**config.mk**
```make
export PLATFORM = ihp-sg13g2
export DESIGN_NAME = vc_allocator_port
export DESIGN_NICKNAME = d
export VERILOG_FILES = /design/src/rtl/vc_allocator_port.sv
export SDC_FILE = /design/constraint.sdc
export NUM_CORES = 1
export LEC_CHECK = 0
export BUFFER_PORTS_ARGS = -buffer_cell sg13g2_buf_2
export CORE_MARGIN = 20
export CORE_UTILIZATION = 58
export CTS_BUF_LIST = sg13g2_buf_8
export CTS_CLUSTER_DIAMETER = 150
export DETAILED_ROUTE_END_ITERATION = 7
export GPL_ROUTABILITY_DRIVEN = 0
export PLACE_DENSITY_LB_ADDON = 0.08
export SYNTH_ARGS = -nofsm -noshare
export SYNTH_HDL_FRONTEND = slang
export SYNTH_SLANG_ARGS = --single-unit
```
**constraint.sdc**
```tcl
create_clock -name clk -period 1.9 [get_ports clk]
set_input_delay 0.095 -clock clk [delete_from_list [all_inputs] [get_ports clk]]
set_output_delay 0.095 -clock clk [all_outputs]
set_load 0.05 [all_outputs]
```
**src/rtl/vc_allocator_port.sv**
```systemverilog
// Output-port downstream VC allocator: round-robin over requesting input VCs,
// hands out the lowest free downstream VC, reclaims VCs on release.
module vc_allocator_port #(
  parameter int REQ_NUM = 10,
  parameter int VC_NUM  = 2,
  parameter int VC_SIZE = $clog2(VC_NUM)
) (
  input  logic               clk,
  input  logic               rst,
  input  logic [REQ_NUM-1:0] request_i,
  input  logic [VC_NUM-1:0]  release_i,
  output logic [REQ_NUM-1:0] grant_o,
  output logic [VC_SIZE-1:0] vc_new_o,
  output logic               vc_valid_o,
  output logic [VC_NUM-1:0]  free_vc_o,
  output logic               error_o
);

  localparam int PTR_W = (REQ_NUM > 1) ? $clog2(REQ_NUM) : 1;

  logic [VC_NUM-1:0]  r_free;
  logic [PTR_W-1:0]   r_ptr;
  logic               r_error;

  logic               w_found;
  logic [PTR_W-1:0]   w_winner;
  int                 w_idx;
  logic [VC_SIZE-1:0] w_vc;
  logic               w_grant;
  logic [VC_NUM-1:0]  w_free_next;
  logic [PTR_W-1:0]   w_ptr_next;

  // Round-robin winner: first requester at or above the pointer, wrapping.
  always_comb begin
    w_found  = 1'b0;
    w_winner = '0;
    w_idx    = 0;
    for (int k = 0; k < REQ_NUM; k++) begin
      w_idx = int'(r_ptr) + k;
      if (w_idx >= REQ_NUM) w_idx = w_idx - REQ_NUM;
      if (!w_found && request_i[w_idx]) begin
        w_found  = 1'b1;
        w_winner = PTR_W'(w_idx);
      end
    end
  end

  // Lowest-index free downstream VC (scan downward so the lowest wins).
  always_comb begin
    w_vc = '0;
    for (int v = VC_NUM - 1; v >= 0; v--) begin
      if (r_free[v]) w_vc = VC_SIZE'(v);
    end
  end

  // Grant outputs; suppressed while reset is asserted.
  always_comb begin
    w_grant    = w_found && (|r_free) && !rst;
    grant_o    = '0;
    vc_new_o   = '0;
    vc_valid_o = w_grant;
    if (w_grant) begin
      grant_o  = REQ_NUM'(1) << w_winner;
      vc_new_o = w_vc;
    end
  end

  // Next free bitmap and pointer. A grant only takes a free VC and a valid
  // release only returns a busy VC, so the two never touch the same bit.
  always_comb begin
    w_free_next = r_free | (release_i & ~r_free);
    w_ptr_next  = r_ptr;
    if (w_grant) begin
      w_free_next[w_vc] = 1'b0;
      w_ptr_next = (int'(w_winner) == REQ_NUM - 1) ? '0 : w_winner + PTR_W'(1);
    end
  end

  // State registers; an error flags release of an already-free VC.
  always_ff @(posedge clk or posedge rst) begin
    if (rst) begin
      r_free  <= '1;
      r_ptr   <= '0;
      r_error <= 1'b0;
    end else begin
      r_free  <= w_free_next;
      r_ptr   <= w_ptr_next;
      r_error <= |(release_i & r_free);
    end
  end

  assign free_vc_o = r_free;
  assign error_o   = r_error;

endmodule
```
# Word level (Yosys, flattened, before mapping)
# Cells that the tools add are included.
[totals] reg_bits=7 latch_bits=0 ramBits=0 mem_bits_ro=0 in_bits=14 output_inout_bits=15 elab_cells=145 mem_count=0
[classes] add_sub_neg=20 multipliers=0 div_mod_pow=0 magnitude_cmp=22 eq_ne=1 shifts=1 mux=68 bitwise_logic=6 reduce_logical=24
[op_table] cell="less-than comparator 32 x 6 -> 1 bit (second input constant)" count=10
[op_table] cell="2-to-1 mux 32 bit" count=10
[op_table] cell="subtractor 5 x 4 -> 6 bit (second input constant)" count=9
[op_table] cell=">= comparator 5 x 4 -> 1 bit (second input constant)" count=9
[op_table] cell="2-to-1 mux 4 bit" count=11
[op_table] cell="binary-select mux 1 bit (select 4 bit)" count=10
[op_table] cell="2-to-1 mux 1 bit" count=34
[op_table] cell="adder 4 x 3 -> 5 bit (second input constant)" count=4
[op_table] cell="logical AND 1 bit" count=12
[op_table] cell="adder 4 x 2 -> 5 bit (second input constant)" count=2
[op_table] cell="adder 4 x 4 -> 5 bit (second input constant)" count=2
[op_table] cell="logical NOT 1 bit" count=10
[op_table] cell="2-to-1 mux 10 bit" count=1
[op_table] cell="left shift 1 x 4 -> 10 bit (first input constant)" count=1
[op_table] cell="AND 2 bit" count=3
[op_table] cell="adder 4 x 1 -> 5 bit (second input constant)" count=1
[op_table] cell="subtractor 4 x 4 -> 5 bit (second input constant)" count=1
[op_table] cell="adder 4 x 1 -> 4 bit (second input constant)" count=1
[op_table] cell="equality test 4 bit (second input constant)" count=1
[op_table] cell=">= comparator 4 bit (second input constant)" count=1
[op_table] cell="NOT 2 bit" count=2
[op_table] cell="OR reduction 2 bit" count=2
[op_table] cell="less-than comparator 1 x 2 -> 1 bit (second input constant)" count=1
[op_table] cell="2-to-1 mux 2 bit" count=1
[op_table] cell="3 further kinds" count=3

# Longest topological paths before layout
# Gate-level depths: netlist (run 1).
[logic_depth] depth_word=36 depth_mapped=17 depth_no_buf=12

# Least setup slack after synthesis (run 1)
# Ideal clock, no wire load.
[synth_timing] path_type="register to output" startpoint="register r_ptr[0]" endpoint="output grant_o[1]" arrival_ns=2.202 required_time_ns=1.805 path_slack_ns=-0.397 path_stages_with_launch=14 path_buffers=4 cell_sequence="dfrbpq_1 > buf_16 > buf_16 > mux2_1 > buf_4 > a221oi_1 > a21o_1 > buf_8 > nand2_2 > nor4_2 > a21oi_1 > a21oi_2 > nand3_1 > nor3_1"
[synth_between] elab_chain_len=36 elab_cells_between_ends=111
[synth_rtl] element="from (decl)" line_no="22" text="logic [PTR_W-1:0] r_ptr;"
[synth_rtl] element="from (signal assigned)" line_no="87" text="r_ptr <= w_ptr_next;"
[synth_rtl] element="parallel branches: the longest is 35 deep, another holds subtractor 5 x 4 -> 6 bit"
[synth_rtl] element="2-to-1 mux 10 bit (*)" line_no="62" text="if (w_grant) begin"
[synth_rtl] element="to (decl)" line_no="12" text="output logic [REQ_NUM-1:0] grant_o,"
# Every way passes the cells marked *. The select of a mux whose other input is x is not followed.

# Final worst setup path (run 1)
[layout_timing] startpoint="register r_ptr[0]" endpoint="output grant_o[9]"
# The elaborated chain is that of the path after synthesis.

==> results.json, run 1 <==
{
  "fin_cells": 656,
  "critical_path.max_fanout": 7,
  "yosysSeqAreaShare": 0.0736,
  "grt_max_degree": 9,
  "fin_crit_ps": 2760,
  "fin_util": 0.917,
  "path_clk_slew_ps": 20,
  "grt_antenna_before_repair": 0,
  "dp_slack_ps": -396,
  "die_h_um": 130,
  "vias_per_cell": 7.75,
  "cts-buffers-inserted": 3,
  "vias": 5084,
  "cp_common_cell": "buf_8",
  "syn_area_mm2": 0.00466,
  "postRouteAntennaNets": 0,
  "clock_latency_ps": 120,
  "htree_levels": 1,
  "synth_top_area_share": 0.0739,
  "drive_above_1_share": 0.265,
  "fmax_mhz": 363,
  "fin_crit_sh": 1.45,
  "initial_utilization": 0.601,
  "crit_path_max_incr_delay_ps": 280,
  "slew_viol_final": 0,
  "wl_metal2_um": 8010,
  "track_usage": 0.139,
  "yosysTopAreaCell": "o21ai_1",
  "dp.cells": 591,
  "metal4WireLength_um": 5850,
  "area_growth_pct": 52.6,
  "cts_root_buf": "buf_8",
  "rsz0062_at_grt": "true",
  "clockBufferDepth": 2,
  "tightest_slew_ps": 275,
  "finalSetupViolCount": 18,
  "fin_skew_ps": 3.19,
  "die_x_um": 130,
  "ys_types": 39,
  "fin_setup_tns_ps": -12800,
  "finalHoldViolCount": 0,
  "synthCells": 411,
  "synthMostInstantiatedCell": "o21ai_1",
  "violations": "setup timing",
  "rows": 23,
  "fin_nets": 671,
  "die_area_mm2": 0.0168,
  "grt_pass1_wl_um": 27200,
  "ys_ff_latch": 7,
  "grt_pass1_vias": 4073,
  "synth_warnings": 1,
  "drc": 0,
  "io_pins": 29,
  "metal3_length_um": 8140,
  "finalWirelength_um": 22700,
  "avgSynthCellArea_um2": 11.3,
  "status": "finished with violations",
  "nWellTaps": 0,
  "drv_fanout": 0,
  "synth_nets": 425,
  "hold_path_class": "primary input to flop",
  "dr.first_iter.drc_count": 926,
  "n_antenna_cell": 0,
  "critical_path_required_ps": 1800,
  "timing.final.ws_setup_ps": -856,
  "maxCapViolations": 0,
  "netlist_top_cells_area": "o21ai_1 7.4%, dfrbpq_1 7.4%, a21oi_1 5.8%, a22oi_1 5.8%, a21o_1 5.7%",
  "crit_type": "flop to output port",
  "maxSlewHeadroom": 0.890,
  "cp.arrival_ps": 2660,
  "io_buffers": 28,
  "cts-hold-fix-buffers": 0,
  "grt.overflow.total": 0,
  "core_area_mm2": 0.00776,
  "start_kind": "flop",
  "cts.sinks": 7,
  "wire_per_inst_um": 34.5,
  "fill_cells": 170,
  "cp-end-kind": "output port",
  "worstPathCellList": "buf_8 > buf_8 > nand3b_1 > a21o_1 > nand4_1 > a22oi_1 > a21o_1 > buf_2 > and4_1 > a221oi_1 > buf_1 > a21oi_2 > nand3_1 > buf_4 > buf_1 > nor2_2 > buf_8",
  "cts_tree": "built",
  "place_hpwl_um": 12100,
  "synth-main-ff-cell": "dfrbpq_1",
  "first_pass_iters": 5,
  "cpMaxStageDelayCell": "nand4_1",
  "ys_top_cells_by_count": "38 x o21ai_1, 36 x nand2_1, 34 x nor2_1"
}
## layout by cell type (no fill, tap or decap), types with 8 or more instances in the layout
master / synthesis / layout
nand2b_1: 18 / 17
and2_1: 10 / 9
o21ai_1: 38 / 38
xnor2_1: 8 / 8
nor2_1: 34 / 22
a22oi_1: 25 / 25
nor2b_2: 0 / 9
buf_4: 10 / 14
nand3_1: 16 / 16
buf_2: 14 / 56
nor3_1: 17 / 10
a221oi_1: 18 / 18
or2_1: 12 / 10
a21o_1: 21 / 19
nor2_2: 2 / 14
buf_8: 8 / 28
a21oi_1: 30 / 24
mux2_1: 14 / 12
nor3_2: 2 / 9
buf_1: 9 / 188
a21oi_2: 3 / 9
nand2_1: 36 / 31
## sequential cells by signal, summed over array words and instances (netlist names)
signal,count
free_vc_o,2
error_o,1
r_ptr,4
## critical path: cells and delay by family (launching register included)
kind,cells,cell delay (ps)
flip-flops,1,210
AND/OR/NAND/NOR,5,810
AO/OA/AOI/OAI,5,760
buffers and inverters,7,750
## final cells by class
class | count | area [µm²] | area share
clock inverter | 1 | 5.44 | 0.000765
inverter | 11 | 94.3 | 0.0133
multi-input combinational | 350 | 3890 | 0.546
timing repair buffer | 284 | 2710 | 0.381
sequential | 7 | 350 | 0.0492
clock buffer | 3 | 70.8 | 0.00994
## kinds of logic (layout without fill, tap and decap cells)
family | after synthesis | in the layout | share of synthesized area
buffers and inverters | 54 | 299 | 0.147
AO/OA/AOI/OAI | 135 | 135 | 0.313
AND/OR/NAND/NOR | 189 | 189 | 0.363
multiplexers | 17 | 17 | 0.0751
XOR/XNOR | 9 | 9 | 0.0280
flip-flops | 7 | 7 | 0.0736
## through the flow
stage | instance area, µm² | hold WS (ps)
CTS | 6630 | 177
finish | 7120 | 202
detailed placement | 6080 | 302
global placement | 6080 | 291
floorplan | 4770 | 220
global route | 7120 | 210
## layer usage
| metal | GRT usage | part of all wire |
|---|---|---|
| Metal4 | 0.0350 | 0.26 |
| Metal3 | 0.195 | 0.36 |
| Metal5 | 0 | 0.029 |
| Metal2 | 0.354 | 0.35 |
## path summary, 6_finish.rpt
kind	start	endpoint	slack (ps)	cells past startpoint
max in group asynchronous	rst	free_vc_o[0]	1510	2
setup reg to reg	r_ptr[0]	r_ptr[3]	-750	17
hold / removal	release_i[1]	free_vc_o[1]	200	3
min in group asynchronous	rst	r_ptr[3]	370	2
hold reg to reg	free_vc_o[0]	free_vc_o[0]	380	1
setup / recovery	r_ptr[0]	grant_o[9]	-860	17
## timing repair
item / CTS / global route
pin swaps: 30 / 43
setup endpoints to repair: 18 / 18
resized for setup: 56 / 43
setup buffers: 22 / 41
Power of run 1 is left out: the tool's default activity adds up to more than one toggle a clock period on the data nets, which glitch-free logic cannot reach.
==> inputs of run 2 (changes only) <==
--- a/config.mk
+++ b/config.mk
@@ -13,6 +13,7 @@
 export DETAILED_ROUTE_END_ITERATION = 7
 export GPL_ROUTABILITY_DRIVEN = 0
 export PLACE_DENSITY_LB_ADDON = 0.08
+export REMOVE_ABC_BUFFERS = 1
 export SYNTH_ARGS = -nofsm -noshare
 export SYNTH_HDL_FRONTEND = slang
 export SYNTH_SLANG_ARGS = --single-unit
==> run 2 against run 1 <==
Against the previous run:
- the flow still finishes with violations (setup timing)
- via count shrank 1.8%
- setup slack gained 88 ps
- utilization shrank 1.9 points
- final cell count shrank 1.8%
- first-iteration DRC count shrank 3.8%
- die area is the same
- critical path type unchanged
- critical endpoint is now grant_o[4]
- largest cell class unchanged
==> results.json, run 2 (synthesis results as in run 1) <==
{
  "maxSlewHeadroom": 0.849,
  "clock_latency_ps": 130,
  "hold_path_class": "primary input to flop",
  "grt_max_degree": 9,
  "hold_depth": 2,
  "crit_type": "flop to output port",
  "rsz0062_at_grt": "true",
  "dp.cells": 588,
  "vias_per_cell": 7.75,
  "tightest_slew_ps": 378,
  "cts-buffers-inserted": 3,
  "rows": 23,
  "crit_buf_inv": 5,
  "fill_cells": 233,
  "initial_utilization": 0.601,
  "fin_hold_ws_ps": 173,
  "drv_fanout": 0,
  "nWellTaps": 0,
  "cts_tree": "built",
  "fmax_mhz": 375,
  "fin_nets": 659,
  "finalSetupViolCount": 18,
  "postRouteAntennaNets": 0,
  "layout_common_cells": "183 x buf_1, 51 x buf_2, 38 x o21ai_1",
  "fin_crit_sh": 1.40,
  "largest_register_ffs": 4,
  "core_area_mm2": 0.00776,
  "r2r-start": "r_ptr[0]",
  "cts-hold-fix-buffers": 0,
  "final_common_cell": "buf_1",
  "worstPathCellList": "buf_8 > xnor2_1 > buf_1 > and2_2 > nor4_2 > a22oi_1 > and3_1 > nand4_1 > buf_1 > nor4_2 > nand2_1 > nand4_1 > buf_2 > nand2_2 > nor2_2 > buf_8",
  "fin_cells": 644,
  "crit_path_max_incr_delay_ps": 220,
  "violations": "setup timing",
  "register_area_um2": 350,
  "drc": 0,
  "path_clk_slew_ps": 30,
  "cts_root_buf": "buf_8",
  "cp-end-kind": "output port",
  "io_pins": 29,
  "critical_path_required_ps": 1800,
  "maxCapViolations": 0,
  "n_antenna_cell": 0,
  "io_buffers": 28,
  "track_usage": 0.159,
  "slew_viol_final": 0,
  "largest-register": "r_ptr",
  "finalHoldViolCount": 0,
  "grt.overflow.total": 0,
  "die_x_um": 130,
  "cp.arrival_ps": 2570,
  "drive_above_1_share": 0.252,
  "dr.first_iter.drc_count": 891,
  "wire_per_inst_um": 35.0,
  "place_hpwl_um": 12700,
  "first_pass_iters": 6,
  "status": "finished with violations",
  "critPathTopFamily": "simple AND/OR/NAND/NOR gates",
  "fin_setup_tns_ps": -11100,
  "multi_input_area_mm2": 0.00388,
  "htree_levels": 1,
  "critical_path.max_fanout": 7,
  "clockBufferDepth": 2,
  "fin_crit_ps": 2670,
  "crit_cells": 16,
  "startpoint": "r_ptr[3]",
  "grt_pass1_vias": 4277,
  "start_kind": "flop",
  "grt_antenna_before_repair": 0,
  "timing.final.ws_setup_ps": -768,
  "die_h_um": 130,
  "crit_end": "grant_o[4]",
  "rr_worst_depth": 19,
  "worstReg2RegEnd": "r_ptr[3]",
  "rrSetupSlack_ps": -720,
  "cpMaxStageDelayCell": "nor4_2",
  "cts.sinks": 7,
  "area_growth_pct": 49.5,
  "grt_pass1_wl_um": 30200,
  "fin_skew_ps": 8.71,
  "finalWirelength_um": 22500,
  "dp_slack_ps": -455,
  "die_area_mm2": 0.0168,
  "vias": 4992
}
run 2: repair_timing:
action                                  4_1_cts  5_1_grt
cloned                                        0        0
setup buffers                                38       19
hold endpoints to repair                      0        0
pin swaps                                    46       30
endpoints found under the setup margin       18       18
resized for setup                            95       16
run 2: cell type report:
cell class	instances	share of cell area
Timing Repair Buffer	272	0.373
Sequential cell	7	0.0502
Multi-Input combinational cell	350	0.556
Inverter	11	0.00963
Clock inverter	1	0.000781
Clock buffer	3	0.0101
run 2: how the worst min path moves through the flow:
stage	endpoint	slack (ps)	startpoint
after floorplan	free_vc_o[0]	220	release_i[0]
after global placement	free_vc_o[0]	300	release_i[0]
after detailed placement	free_vc_o[0]	300	release_i[0]
after CTS	free_vc_o[0]	170	release_i[0]
after global routing	error_o	170	release_i[0]
final	error_o	170	release_i[0]
run 2: stage by stage:
| step | instance area (µm²) | utilization |
|---|---|---|
| floorplan | 4050 | - |
| global route | 6970 | 0.898 |
| global placement | 5910 | 0.761 |
| detailed placement | 5910 | 0.761 |
| finish | 6970 | 0.898 |
| CTS | 6780 | 0.874 |
run 2: per-layer routing:
layer | wire (µm) | global-route usage
Metal2 | 7680 | 0.392
Metal3 | 8170 | 0.208
Metal4 | 6090 | 0.0695
Metal5 | 600 | 0.00230
Power of run 2 is left out for the same reason.
==> inputs of run 3 (changes only) <==
--- a/config.mk
+++ b/config.mk
@@ -5,9 +5,11 @@
 export SDC_FILE = /design/constraint.sdc
 export NUM_CORES = 1
 export LEC_CHECK = 0
+export ABC_AREA = 1
+export ABC_CLOCK_PERIOD_IN_PS = 1900
 export BUFFER_PORTS_ARGS = -buffer_cell sg13g2_buf_2
 export CORE_MARGIN = 20
-export CORE_UTILIZATION = 58
+export CORE_UTILIZATION = 56
 export CTS_BUF_LIST = sg13g2_buf_8
 export CTS_CLUSTER_DIAMETER = 150
 export DETAILED_ROUTE_END_ITERATION = 7
==> run 3 against run 2 <==
Against the previous run:
- the flow now stops in 5_1_grt
- area after synthesis down 29%
- synthesized cell count down 11%
==> results.json, run 3 <==
{
  "rows": 19,
  "synth-main-ff-cell": "dfrbpq_1",
  "io_pins": 29,
  "syn_area_mm2": 0.00331,
  "yosysSeqAreaShare": 0.104,
  "avgSynthCellArea_um2": 9.01,
  "worst_endpoint_kind": "primary output",
  "die_h_um": 117,
  "clockBufferDepth": 2,
  "place_hpwl_um": 8310,
  "yosysTopAreaCell": "nand2_1",
  "cts-buffers-inserted": 3,
  "htree_levels": 1,
  "synth_top_area_share": 0.189,
  "synth_warnings": 1,
  "die_x_um": 117,
  "grt_max_degree": 9,
  "cts_root_buf": "buf_8",
  "io_buffers": 28,
  "synthCells": 367,
  "crit_endpoint": "grant_o[0]",
  "netlist_top_cells_area": "nand2_1 19%, nor2_1 13%, dfrbpq_1 10%, inv_1 9.6%, nand3_1 9.1%",
  "ys_ff_latch": 7,
  "status": "did not finish",
  "firstError": "[ERROR DPL-0038] Utilization greater than 100%, impossible to legalize",
  "cts-hold-fix-buffers": 0,
  "ys_top_cells_by_count": "86 x nand2_1, 61 x nor2_1, 58 x inv_1",
  "ys_types": 28,
  "placed_cell_area_mm2": 0.00456,
  "haltStage": "5_1_grt",
  "synthMostInstantiatedCell": "nand2_1",
  "cts.sinks": 7,
  "initial_utilization": 0.603
}
==> run 3: changes by cell type after synthesis, sizes merged, moves of 21 or more <==
cell	previous run	this run
a21o	21	0
a22oi	25	4
buf	43	7
inv	11	59
nand2	38	96
nor2	36	65
==> run 3: stage by stage <==
stage | instances | worst slack [ps] | utilization
floorplan | 360 | -616 | -
detailed placement | 540 | -468 | 0.832
CTS | 579 | -437 | 0.953
global placement | 540 | -331 | 0.832
==> run 3: repair_timing <==
item / 4_1_cts
setup buffers: 36
pin swaps: 30
endpoints found under the setup margin: 18
resized for setup: 67
==> run 3: kinds of logic after synthesis <==
group	count (synthesis)	share of synthesized area
AND/OR/NAND/NOR	234	0.577
flip-flops	7	0.104
buffers and inverters	66	0.145
AO/OA/AOI/OAI	58	0.165
XOR/XNOR	2	0.00878
==> inputs of run 4 (changes only) <==
==> config.mk (replaced) <==
export PLATFORM = ihp-sg13g2
export DESIGN_NAME = vc_allocator_port
export DESIGN_NICKNAME = d
export VERILOG_FILES = /design/src/rtl/vc_allocator_port.sv
export SDC_FILE = /design/constraint.sdc
export NUM_CORES = 1
export LEC_CHECK = 0
export ABC_AREA = 1
export ABC_CLOCK_PERIOD_IN_PS = 2500
export BUFFER_PORTS_ARGS = -buffer_cell sg13g2_buf_2
export CORE_MARGIN = 20
export CORE_UTILIZATION = 40
export DETAILED_ROUTE_END_ITERATION = 7
export GPL_ROUTABILITY_DRIVEN = 0
export PLACE_DENSITY_LB_ADDON = 0.15
export REMOVE_ABC_BUFFERS = 1
export SYNTH_ARGS = -nofsm -noshare
export SYNTH_HDL_FRONTEND = slang
export SYNTH_SLANG_ARGS = --single-unit
==> constraint.sdc (replaced) <==
create_clock -name clk -period 2.5 [get_ports clk]
set_input_delay 0.125 -clock clk [delete_from_list [all_inputs] [get_ports clk]]
set_output_delay 0.125 -clock clk [all_outputs]
set_load 0.05 [all_outputs]
==> run 4 against run 3 <==
Against the previous run:
- the flow now finishes without violations
- synthesized cell count unchanged
- area after synthesis did not move
==> results.json, run 4 <==
{
  "grt_pass1_wl_um": 13700,
  "wire_per_inst_um": 20.7,
  "final_common_cell": "nand2_1",
  "placed_cell_area_mm2": 0.00364,
  "drc": 0,
  "fin_crit_ps": 2500,
  "fin_crit_sh": 1.00,
  "track_usage": 0.0679,
  "avgSynthCellArea_um2": 9.01,
  "netlist_top_cells_area": "nand2_1 19%, nor2_1 13%, dfrbpq_1 10%, inv_1 9.6%, nand3_1 9.1%",
  "nWellTaps": 0,
  "n_antenna_cell": 0,
  "drive_above_1_share": 0.257,
  "clock_latency_ps": 170,
  "grt_pass1_vias": 2417,
  "core_area_mm2": 0.00789,
  "htree_levels": 1,
  "cp_common_cell": "o21ai_1",
  "ys_types": 28,
  "fin_skew_ps": 0.521,
  "dp_slack_ps": -31.2,
  "synth-main-ff-cell": "dfrbpq_1",
  "cp-end-kind": "output port",
  "finalWirelength_um": 9500,
  "stdcell_area_mm2": 0.00433,
  "synthCells": 367,
  "worstPathCellList": "buf_8 > o21ai_1 > a21oi_1 > o21ai_1 > nand2_1 > o21ai_1 > nand3_1 > nor3_2 > nand4_1 > buf_2 > nor2_2 > nand2_2 > a21oi_2 > nand2_2 > nor3_1 > buf_4",
  "critical_path.max_fanout": 8,
  "layout_common_cells": "72 x nand2_1, 55 x buf_1, 49 x inv_1",
  "dp.cells": 419,
  "ys_top_cells_by_count": "86 x nand2_1, 61 x nor2_1, 58 x inv_1",
  "vias_per_cell": 5.71,
  "hold_path_class": "primary input to flop",
  "maxSlewHeadroom": 0.910,
  "yosysTopAreaCell": "nand2_1",
  "postRouteAntennaNets": 0,
  "cts-hold-fix-buffers": 0,
  "rsz0062_at_grt": "true",
  "fill_cells": 521,
  "initial_utilization": 0.419,
  "grt_antenna_before_repair": 0,
  "path_clk_slew_ps": 40,
  "timing.final.ws_setup_ps": 0.660,
  "finalSetupViolCount": 0,
  "cpMaxStageDelayCell": "dfrbpq_2",
  "cts_root_buf": "buf_4",
  "drv_fanout": 0,
  "yosysSeqAreaShare": 0.104,
  "ys_ff_latch": 7,
  "synth_top_area_share": 0.189,
  "largest_register_ffs": 4,
  "grt_max_degree": 9,
  "die_area_mm2": 0.0171,
  "slew_viol_final": 0,
  "dr.first_iter.drc_count": 122,
  "wl_metal2_um": 4860,
  "grt.overflow.total": 0,
  "cts.sinks": 7,
  "largest-register": "r_ptr",
  "cts_tree": "built",
  "crit_type": "flop to output port",
  "fin_nets": 474,
  "synth_warnings": 1,
  "vias": 2621,
  "metal3_length_um": 4210,
  "first_pass_iters": 4,
  "status": "finished clean",
  "die_x_um": 131,
  "critical_path_required_ps": 2380,
  "fin_cells": 459,
  "finalHoldViolCount": 0,
  "io_buffers": 28,
  "tightest_slew_ps": 224,
  "synthMostInstantiatedCell": "nand2_1",
  "cp.arrival_ps": 2370,
  "cts-buffers-inserted": 3,
  "fmax_mhz": 400,
  "place_hpwl_um": 7330,
  "rows": 23,
  "die_h_um": 131,
  "crit_path_max_incr_delay_ps": 240,
  "area_growth_pct": 30.9,
  "fin_setup_tns_ps": 0,
  "start_kind": "flop",
  "maxCapViolations": 0,
  "io_pins": 29,
  "metal4WireLength_um": 430,
  "clockBufferDepth": 2,
  "syn_area_mm2": 0.00331
}
==> run 4: worst max-delay path, delay by kind of cell, from the launching register on <==
kind	cells	cell delay [ps]
simple gates	8	920
compound gates	5	660
buf+inv	3	400
flops	1	240
==> run 4: routing by layer <==
layer,vias to the layer above,GRT usage,part of all wire
Metal1,1353,-,-
Metal2,1182,0.163,0.51
Metal5,-,0,0
Metal3,86,0.115,0.44
Metal4,0,0,0.045
==> run 4: repair_timing <==
action	in CTS	in global routing
endpoints found under the hold margin	0	0
pin swaps	2	28
endpoints found under the setup margin	10	13
setup buffers	5	32
gates resized for setup	21	63
==> run 4: path summary, 6_finish.rpt <==
| path | slack (ps) | from | cells after the start | end |
|---|---|---|---|---|
| setup reg to reg | 240 | r_ptr[0] | 18 | r_ptr[3] |
| hold / removal | 100 | release_i[0] | 2 | free_vc_o[0] |
| hold reg to reg | 290 | free_vc_o[1] | 1 | error_o |
| setup / recovery | 0.7 | r_ptr[0] | 16 | grant_o[9] |
| max in group asynchronous | 2120 | rst | 2 | free_vc_o[0] |
| min in group asynchronous | 350 | rst | 2 | r_ptr[0] |
==> run 4: kinds of logic (layout without fill, tap and decap cells) <==
family / Yosys count / in the layout / share of synthesized area
and+or+nand+nor: 234 / 234 / 0.577
buffers and inverters: 66 / 158 / 0.145
AOI/OAI and AO/OA: 58 / 58 / 0.165
DFF: 7 / 7 / 0.104
xor gates and xnor gates: 2 / 2 / 0.00878
==> run 4: final cells by class <==
class,count,area [µm²],share of cell area
sequential,7,350,0.0809
timing repair buffer,95,925,0.214
clock buffer,3,43.5,0.0101
multi-input combinational,294,2650,0.613
inverter,59,348,0.0805
clock inverter,1,5.44,0.00126
==> run 4: per-stage QoR <==
step | hold WS (ps) | util
after floorplan | 199 | -
after global placement | 278 | 0.461
after detailed placement | 279 | 0.461
after CTS | 102 | 0.482
after global routing | 104 | 0.549
final | 105 | 0.549
Power of run 4 is left out for the same reason.
